`src/rtl/multicycle_control.sv`:
```
// Multicycle MIPS-style control FSM: fetch/decode/exec/mem/writeback sequencing with sticky fault flags.
// Optional feature: define SHIFT_OPS_EN to decode sll/srl (funct 0x00/0x02); otherwise they fault.
module multicycle_control #(
    parameter int ALUOP_W     = 4,
    parameter int MEM_TIMEOUT = 15
) (
    input  logic               clk,
    input  logic               rst,
    input  logic [5:0]         opcode,
    input  logic [5:0]         funct,
    input  logic               mem_ready,
    output logic               pc_wr_en,
    output logic               ir_wr_en,
    output logic               mem_rd_en,
    output logic               mem_wr_en,
    output logic               reg_wr_en,
    output logic               reg_dst,
    output logic               mem_to_reg,
    output logic               alu_src1,
    output logic               alu_src2,
    output logic               branch_eq,
    output logic               branch_neq,
    output logic               jump,
    output logic               jump_reg,
    output logic               link,
    output logic [ALUOP_W-1:0] alu_op,
    output logic               invalid_inst,
    output logic               mem_timeout,
    output logic [2:0]         state
);

    typedef enum logic [2:0] {
        FETCH  = 3'd0,
        DECODE = 3'd1,
        EXEC   = 3'd2,
        MEM    = 3'd3,
        WB     = 3'd4,
        ERROR  = 3'd5
    } state_t;

    localparam logic [3:0] ALU_ADD = 4'd0;
    localparam logic [3:0] ALU_SUB = 4'd1;
    localparam logic [3:0] ALU_AND = 4'd2;
    localparam logic [3:0] ALU_OR  = 4'd3;
    localparam logic [3:0] ALU_SLT = 4'd4;
    localparam logic [3:0] ALU_XOR = 4'd5;
    localparam logic [3:0] ALU_NOR = 4'd6;
`ifdef SHIFT_OPS_EN
    localparam logic [3:0] ALU_SLL = 4'd7;
    localparam logic [3:0] ALU_SRL = 4'd8;
`endif
    localparam logic [3:0] ALU_SGT = 4'd9;

    localparam int CNT_W = (MEM_TIMEOUT < 1) ? 1 : $clog2(MEM_TIMEOUT + 1);
    localparam logic [CNT_W-1:0] CNT_MAX = CNT_W'(MEM_TIMEOUT);

    state_t           fsm;
    logic [CNT_W-1:0] wait_cnt;
    logic [5:0]       op_q;
    logic [5:0]       fn_q;

    logic       is_rtype, is_shift, is_imm, is_lw, is_sw;
    logic       is_beq, is_bne, is_j, is_jal, is_jr, is_valid;
    logic [3:0] exec_alu;

    assign state = fsm;

    // Instruction classification from the fields captured on DECODE entry.
    always_comb begin
        is_rtype = 1'b0;
        is_shift = 1'b0;
        is_imm   = 1'b0;
        is_lw    = 1'b0;
        is_sw    = 1'b0;
        is_beq   = 1'b0;
        is_bne   = 1'b0;
        is_j     = 1'b0;
        is_jal   = 1'b0;
        is_jr    = 1'b0;
        exec_alu = 4'hF;
        case (op_q)
            6'h00: begin
                case (fn_q)
                    6'h20: begin is_rtype = 1'b1; exec_alu = ALU_ADD; end
                    6'h22: begin is_rtype = 1'b1; exec_alu = ALU_SUB; end
                    6'h24: begin is_rtype = 1'b1; exec_alu = ALU_AND; end
                    6'h25: begin is_rtype = 1'b1; exec_alu = ALU_OR;  end
                    6'h26: begin is_rtype = 1'b1; exec_alu = ALU_XOR; end
                    6'h27: begin is_rtype = 1'b1; exec_alu = ALU_NOR; end
                    6'h2A: begin is_rtype = 1'b1; exec_alu = ALU_SLT; end
                    6'h29: begin is_rtype = 1'b1; exec_alu = ALU_SGT; end
                    6'h08: is_jr = 1'b1;
`ifdef SHIFT_OPS_EN
                    6'h00: begin is_rtype = 1'b1; is_shift = 1'b1; exec_alu = ALU_SLL; end
                    6'h02: begin is_rtype = 1'b1; is_shift = 1'b1; exec_alu = ALU_SRL; end
`endif
                    default: ;
                endcase
            end
            6'h08: begin is_imm = 1'b1; exec_alu = ALU_ADD; end
            6'h0C: begin is_imm = 1'b1; exec_alu = ALU_AND; end
            6'h0D: begin is_imm = 1'b1; exec_alu = ALU_OR;  end
            6'h0E: begin is_imm = 1'b1; exec_alu = ALU_XOR; end
            6'h0A: begin is_imm = 1'b1; exec_alu = ALU_SLT; end
            6'h23: begin is_lw  = 1'b1; exec_alu = ALU_ADD; end
            6'h2B: begin is_sw  = 1'b1; exec_alu = ALU_ADD; end
            6'h04: begin is_beq = 1'b1; exec_alu = ALU_SUB; end
            6'h05: begin is_bne = 1'b1; exec_alu = ALU_SUB; end
            6'h02: is_j   = 1'b1;
            6'h03: is_jal = 1'b1;
            default: ;
        endcase
        is_valid = is_rtype | is_imm | is_lw | is_sw | is_beq | is_bne | is_j | is_jal | is_jr;
    end

    // Wait handling is shared by FETCH and MEM: ready on the terminal count still completes.
    always_ff @(posedge clk) begin
        if (rst) begin
            fsm          <= FETCH;
            wait_cnt     <= '0;
            op_q         <= '0;
            fn_q         <= '0;
            invalid_inst <= 1'b0;
            mem_timeout  <= 1'b0;
        end else begin
            case (fsm)
                FETCH: begin
                    if (mem_ready) begin
                        fsm      <= DECODE;
                        wait_cnt <= '0;
                        op_q     <= opcode;
                        fn_q     <= funct;
                    end else if (wait_cnt == CNT_MAX) begin
                        fsm         <= ERROR;
                        wait_cnt    <= '0;
                        mem_timeout <= 1'b1;
                    end else begin
                        wait_cnt <= wait_cnt + CNT_W'(1);
                    end
                end
                DECODE: begin
                    if (!is_valid) begin
                        fsm          <= ERROR;
                        invalid_inst <= 1'b1;
                    end else if (is_j || is_jal || is_jr) begin
                        fsm <= FETCH;
                    end else begin
                        fsm <= EXEC;
                    end
                end
                EXEC: begin
                    if (is_lw || is_sw)        fsm <= MEM;
                    else if (is_beq || is_bne) fsm <= FETCH;
                    else                       fsm <= WB;
                end
                MEM: begin
                    if (mem_ready) begin
                        fsm      <= is_lw ? WB : FETCH;
                        wait_cnt <= '0;
                    end else if (wait_cnt == CNT_MAX) begin
                        fsm         <= ERROR;
                        wait_cnt    <= '0;
                        mem_timeout <= 1'b1;
                    end else begin
                        wait_cnt <= wait_cnt + CNT_W'(1);
                    end
                end
                WB:      fsm <= FETCH;
                ERROR:   fsm <= ERROR;
                default: fsm <= FETCH;
            endcase
        end
    end

    // Moore decode; FETCH strobes also qualify on mem_ready. Reset masks all but mem_rd_en.
    always_comb begin
        pc_wr_en   = 1'b0;
        ir_wr_en   = 1'b0;
        mem_rd_en  = 1'b0;
        mem_wr_en  = 1'b0;
        reg_wr_en  = 1'b0;
        reg_dst    = 1'b0;
        mem_to_reg = 1'b0;
        alu_src1   = 1'b0;
        alu_src2   = 1'b0;
        branch_eq  = 1'b0;
        branch_neq = 1'b0;
        jump       = 1'b0;
        jump_reg   = 1'b0;
        link       = 1'b0;
        alu_op     = '1;
        case (fsm)
            FETCH: begin
                mem_rd_en = 1'b1;
                ir_wr_en  = mem_ready;
                pc_wr_en  = mem_ready;
            end
            DECODE: begin
                pc_wr_en  = is_j | is_jal | is_jr;
                jump      = is_j | is_jal;
                jump_reg  = is_jr;
                reg_wr_en = is_jal;
                link      = is_jal;
            end
            EXEC: begin
                alu_op     = ALUOP_W'(exec_alu);
                alu_src1   = is_shift;
                alu_src2   = is_imm | is_lw | is_sw;
                pc_wr_en   = is_beq | is_bne;
                branch_eq  = is_beq;
                branch_neq = is_bne;
            end
            MEM: begin
                mem_rd_en = is_lw;
                mem_wr_en = is_sw;
            end
            WB: begin
                reg_wr_en  = 1'b1;
                reg_dst    = is_rtype;
                mem_to_reg = is_lw;
            end
            default: ;
        endcase
        if (rst) begin
            pc_wr_en   = 1'b0;
            ir_wr_en   = 1'b0;
            mem_wr_en  = 1'b0;
            reg_wr_en  = 1'b0;
            reg_dst    = 1'b0;
            mem_to_reg = 1'b0;
            alu_src1   = 1'b0;
            alu_src2   = 1'b0;
            branch_eq  = 1'b0;
            branch_neq = 1'b0;
            jump       = 1'b0;
            jump_reg   = 1'b0;
            link       = 1'b0;
            alu_op     = '1;
        end
    end

endmodule

```
`config.mk`:
```
export PLATFORM = ihp-sg13g2
export DESIGN_NAME = multicycle_control
export DESIGN_NICKNAME = d
export VERILOG_FILES = /design/src/rtl/multicycle_control.sv
export SDC_FILE = /design/constraint.sdc
export NUM_CORES = 1
export LEC_CHECK = 0
export BUFFER_PORTS_ARGS = -buffer_cell sg13g2_buf_2
export CORE_MARGIN = 20
export CORE_UTILIZATION = 35
export CTS_CLUSTER_DIAMETER = 150
export DETAILED_ROUTE_END_ITERATION = 6
export HOLD_SLACK_MARGIN = 0.08
export SYNTH_ARGS = -nofsm -noshare
export SYNTH_HDL_FRONTEND = slang
export SYNTH_SLANG_ARGS = --single-unit
```
`constraint.sdc`:
```
create_clock -name clk -period 1.2 [get_ports clk]
set_input_delay 0.06 -clock clk [delete_from_list [all_inputs] [get_ports clk]]
set_output_delay 0.06 -clock clk [all_outputs]
set_load 0.005 [all_outputs]
```
After elaboration in Yosys (flattened, before gate mapping)
Index checks and enable logic that the tools add are counted.
{ "classes": {"n_reduce_logical": 14, "n_addsub": 1, "n_eq_ne": 26, "bitwise": 15, "muxes": 51} }
{ "op_table": {"columns": ["operator", "count"], "rows": [
  ["6-bit equality test, second input constant", 10],
  ["6-bit by 4-bit equality test with 1-bit output, second input constant", 6],
  ["1-bit two-way mux", 33],
  ["4-bit one-hot mux with 8 select lines", 1],
  ["4-bit one-hot mux with 7 select lines", 1],
  ["3-bit two-way mux", 7],
  ["4-bit two-way mux", 4],
  ["3-bit one-hot mux with 5 select lines", 1],
  ["1-bit bitwise OR", 13],
  ["6-bit by 2-bit equality test with 1-bit output, second input constant", 2],
  ["6-bit by 3-bit equality test with 1-bit output, second input constant", 2],
  ["8-bit OR reduction", 1],
  ["3-bit by 2-bit equality test with 1-bit output, second input constant", 2],
  ["3-bit equality test, second input constant", 2],
  ["6-bit logical NOT", 1],
  ["5-bit OR reduction", 1],
  ["4-bit by 1-bit adder with 4-bit output, second input constant", 1],
  ["4-bit equality test, second input constant", 1],
  ["1-bit logical OR", 4],
  ["1-bit one-hot mux with 2 select lines", 2],
  ["2-bit AND reduction", 2],
  ["2-bit OR reduction", 2],
  ["3-bit by 1-bit equality test with 1-bit output, second input constant", 1],
  ["3-bit logical NOT", 1],
  ["5 further kinds", 6]
]} }
{ "word_totals": {"ff_bits": 21, "wordCells": 113, "in_bits": 15} }

Depth between registers and ports, before layout
{ "logic_depth": {"ltp_word": 14, "mapped_depth": 7, "mapped_depth_nobuf": 5} }

Worst setup path after synthesis
OpenSTA, ideal clock, no wires.
{ "synth_timing": {"kind": "flip-flop to flip-flop", "from": "register op_q[4]", "to": "register fsm[1], in the netlist state[1]", "path_slack_ns": 0.164, "stages_incl_launch_ff": 6, "arrival_ns": 0.915, "required_ns": 1.079, "n_path_buf": 0, "path_cell_list": "dfrbpq_1 or3_1 nor4_2 nand4_1 a21o_1 a21oi_2"} }
{ "synth_via": {"elab_chain_cells": 13, "elab_cells_between_ends": 37} }
{ "synth_rtl": {"columns": ["element", "line_no", "text"], "rows": [
  ["start, declared", "59", "logic [5:0] op_q;"],
  ["start signal, assigned", "131", "op_q <= opcode;"],
  ["6-bit by 4-bit equality test with 1-bit output", "81", "case (op_q)"],
  ["5-bit OR reduction (no source line)", null, null],
  ["1-bit two-way mux", "81", null],
  ["1-bit bitwise OR (8 in a row)", "113", "is_valid = is_rtype | is_imm | is_lw | is_sw | is_beq | is_bne | is_j | is_jal | is_jr;"],
  ["3-bit two-way mux", "142", "if (!is_valid) begin"],
  ["3-bit one-hot mux with 5 select lines (*)", "126", "case (fsm)"],
  ["end signal, assigned", "158", "fsm <= is_lw ? WB : FETCH;"],
  ["end, declared", "57", "state_t fsm;"]
]} }
Mark *: on every way between the ends. The rest lies on a longest branch, timed or not.
A chain may end at the register's enable or synchronous reset.

Worst setup path after layout
{ "layout_timing": {"from": "register op_q[4]", "to": "output port pc_wr_en"} }
{ "layout_via": {"elab_chain_cells": 6, "elab_cells_between_ends": 15} }
{ "layout_rtl": {"columns": ["element", "line_no", "text"], "rows": [
  ["6-bit by 2-bit equality test with 1-bit output", "81", null],
  ["1-bit two-way mux", "81", null],
  ["1-bit bitwise OR (2 in a row)", "199", "pc_wr_en = is_j | is_jal | is_jr;"],
  ["1-bit one-hot mux with 3 select lines (*)", "192", "case (fsm)"],
  ["1-bit two-way mux (*)", "224", "if (rst) begin"],
  ["end, declared", "12", "output logic pc_wr_en,"]
]} }
Marked as above.

==> summary.txt <==
Place
  • Hpwl dp: 4640 um
  • Inst Count DP: 276
  • GP Congestion: 0.496
  • PortBufs: 36
  • Placed instance area: between 3000 and 4000 um^2

STA
  • Final Hold Viols: 0
  • Ratio of final minimum period to clock period: 101%
  • Max Clock Skew: between 0.005 and 0.006 ns
  • Number of max-fanout violations in the final report: 0
  • Final WS setup: -0.0142 ns
  • Achievable Freq: ~0.82 GHz
  • RSZ-0062 raised after global routing: yes
  • Fin crit period: 1.21 ns
  • Worst-margin pin slew: 0.212 ns
  • Final slew viol count: 0
  • Worst hold slack: about 0.19 ns
  • Slew HR: 91.6%
  • Setup violators final: 2

Setup path
  • WP data required: 1.14 ns
  • Crit path DAT: 1.15 ns
  • Worst setup SP type: register
  • Worst Path Max Fanout: 2
  • Worst Setup End Kind: output port
  • Critical path type: reg2out

Pwr
  • Int Pwr: 1.69 mW
  • Sw Ratio: 29.3%
  • Design Power: roughly 2.4 mW
  • VDD IR-drop max: 5.82 mV
  • Sw power: 698 uW
  • Combinational power share: 36.6%
  • Leakage: 232 nW
  • Register share of total power: 49.5%
  • Clock Power Share: 13.9%
  • Pwr per Cell Area: 616 nW/um^2

Floorplanning
  • Die Area: 16,400 um^2
  • Core Area: 7260 um^2
  • Die X-Extent: between 100 and 150 um
  • Top Ports: 38
  • Rows: 22
  • Tapcell Cnt: 0
  • Die height: 128 um
  • Initial Utilization: 37.2%

GRT
  • Initial antenna violation count: 0
  • Grt total ovfl: 0
  • Global Route Usage Sum: 5.18%
  • First-pass GRT wire length: 9700 um
  • Vias in the first global route: 1,701
  • Largest net degree at the start of global routing: 9

Cells and area
  • Share of cells above drive strength 1: between 20% and 30%
  • Layout Nets: about 330
  • Commonest non-fill, non-tap cell in the layout: buf_2
  • Sequential cell area: 1050 um^2
  • Post-route insts no fill: 317
  • Post-route cell area: 3870 um^2
  • Number of fill cells in the layout: between 400 and 500
  • Most frequent cells in the layout: 44 x buf_2, 34 x buf_1, 28 x nand2_1, 26 x a21oi_1, 21 x tiehi
  • P&R area growth vs syn: 43.1%
  • Area occupied by multi-input gates: 1600 um^2
  • Ant. Diodes: 0

Routing
  • DRC: 0
  • DRT Pass-1 Iters: 4
  • Routed Metal4 length: between 200 and 250 um
  • Uppermost layer routed: Metal5
  • Metal3 wire len: about 2800 um
  • Wire length per cell: 19.9 um
  • Initial DRC count: 91
  • Vias: about 1,700
  • Final WL: 6320 um
  • Wire length on Metal2: 3260 um
  • Drt via density: 5.42
  • Antenna-violating nets left: 0

Status
  • Failing checks: setup timing
  • Status: finished, violations left

Job
  • Max-cap violation count: 0

Clock network
  • Worst skew pair latency: 0.20 ns
  • Num CTS Buffers: 5
  • CTS max path bufs: 2
  • Htree depth: 2
  • CTS Root Cell: buf_4
  • CTS tree: done
  • Clock sink count: 21
  • Reg clk slew, reported paths: 0.04 ns

Synth
  • Yosys reg bits: 21
  • Cell Area, Synth: 2710 um^2
  • Total number of yosys warnings: 1
  • Post-synthesis cell type count: 31
  • Seq/Total Area, Yosys: 38.0%
  • Post-Synthesis Cells: 208
  • Avg Inst Size Synth: 13.0 um^2
  • Predominant post-synthesis flop cell: dfrbpq_1

Min path
  • Hold crit path type: in2reg
-- power by group through the flow --
stage | clock network [mW] | logic, mW | registers [mW]
finish | 0.332 | 0.873 | 1.18
global route | 0.364 | 0.962 | 1.19
CTS | 0.334 | 0.775 | 1.17
detailed placement | 0 | 0.710 | 1.18
global placement | 0 | 0.710 | 1.18
floorplan | 0 | 0.505 | 1.15
-- cell type report --
class | count | area share, %
clock buffer | 5 | 1.88
timing repair buffer | 94 | 23.8
inverter | 11 | 1.55
clock inverter | 3 | 0.422
sequential | 21 | 27.0
multi-input combinational | 161 | 41.3
tie | 22 | 4.13
-- per-layer routing --
layer | vias to the layer above | GRT usage (%)
Metal5 | - | 0
Metal4 | 2 | 0.321
Metal1 | 916 | -
Metal3 | 34 | 8.03
Metal2 | 767 | 13.0
-- Yosys cell counts (2+ instances only) --
master	number	share of area, %
or3_1	2	0.94
buf_2	6	2.0
o21ai_1	9	3.0
nor2b_1	11	3.7
nand2_1	33	8.9
nand4_1	5	2.0
buf_1	6	1.6
and2_1	4	1.3
a22oi_1	4	1.6
nand3_1	5	1.7
a221oi_1	3	1.6
dfrbpq_1	21	38
nor2_1	20	5.4
nand3b_1	7	3.3
or2_1	2	0.67
nand2b_1	11	3.7
inv_1	11	2.2
nor3_1	6	2.0
a21oi_1	27	9.1
nor4_1	4	1.6
-- registers in the layout, summed over array words and instances (netlist names) --
name	cells
invalid_inst	1
mem_timeout	1
state	3
wait_cnt	4
fn_q	6
op_q	6
-- critical path, stage by stage, from the launching register on --
cell      delay, ns
dfrbpq_1       0.18
or3_1          0.17
nor4_2         0.11
buf_2          0.11
nand3_1        0.13
nor2_2         0.10
nand3b_1       0.08
buf_2          0.08
-- cells by family (layout without fill, tap and decap cells) --
kind of cell | after synthesis | after routing | share of synthesized area (%)
mux | 1 | 1 | 0.671
buf+inv | 24 | 113 | 6.37
other cells | 2 | 22 | 0.537
simple gates | 114 | 114 | 37.6
flops | 21 | 21 | 38.0
xor+xnor | 1 | 1 | 0.537
compound gates | 45 | 45 | 16.3
-- path summary, 6_finish.rpt --
path	slack [ns]	cells after the start	to	start
setup reg to reg	0.06	7	state[0]	op_q[2]
setup / recovery	-0.01	7	pc_wr_en	op_q[4]
hold / removal	0.19	4	wait_cnt[1]	mem_ready
hold reg to reg	0.30	2	mem_timeout	mem_timeout
-- per-stage QoR --
stage	setup TNS (ns)	util, %	setup WS [ns]
floorplan	0	-	0.164
global placement	0	44.8	0.0632
detailed placement	0	44.8	0.0404
CTS	-0.00844	50.1	-0.00844
global route	-0.401	53.3	-0.0863
finish	-0.0193	53.3	-0.0142
-- timing repair --
item                                   CTS  global route
endpoints found under the hold margin   13             0
resized for setup                        7            34
hold buffers                            13             0
setup endpoints to repair                9            24
pin swaps                                2             9
setup buffers                            7            15
Power figures use the tool's default switching activity.
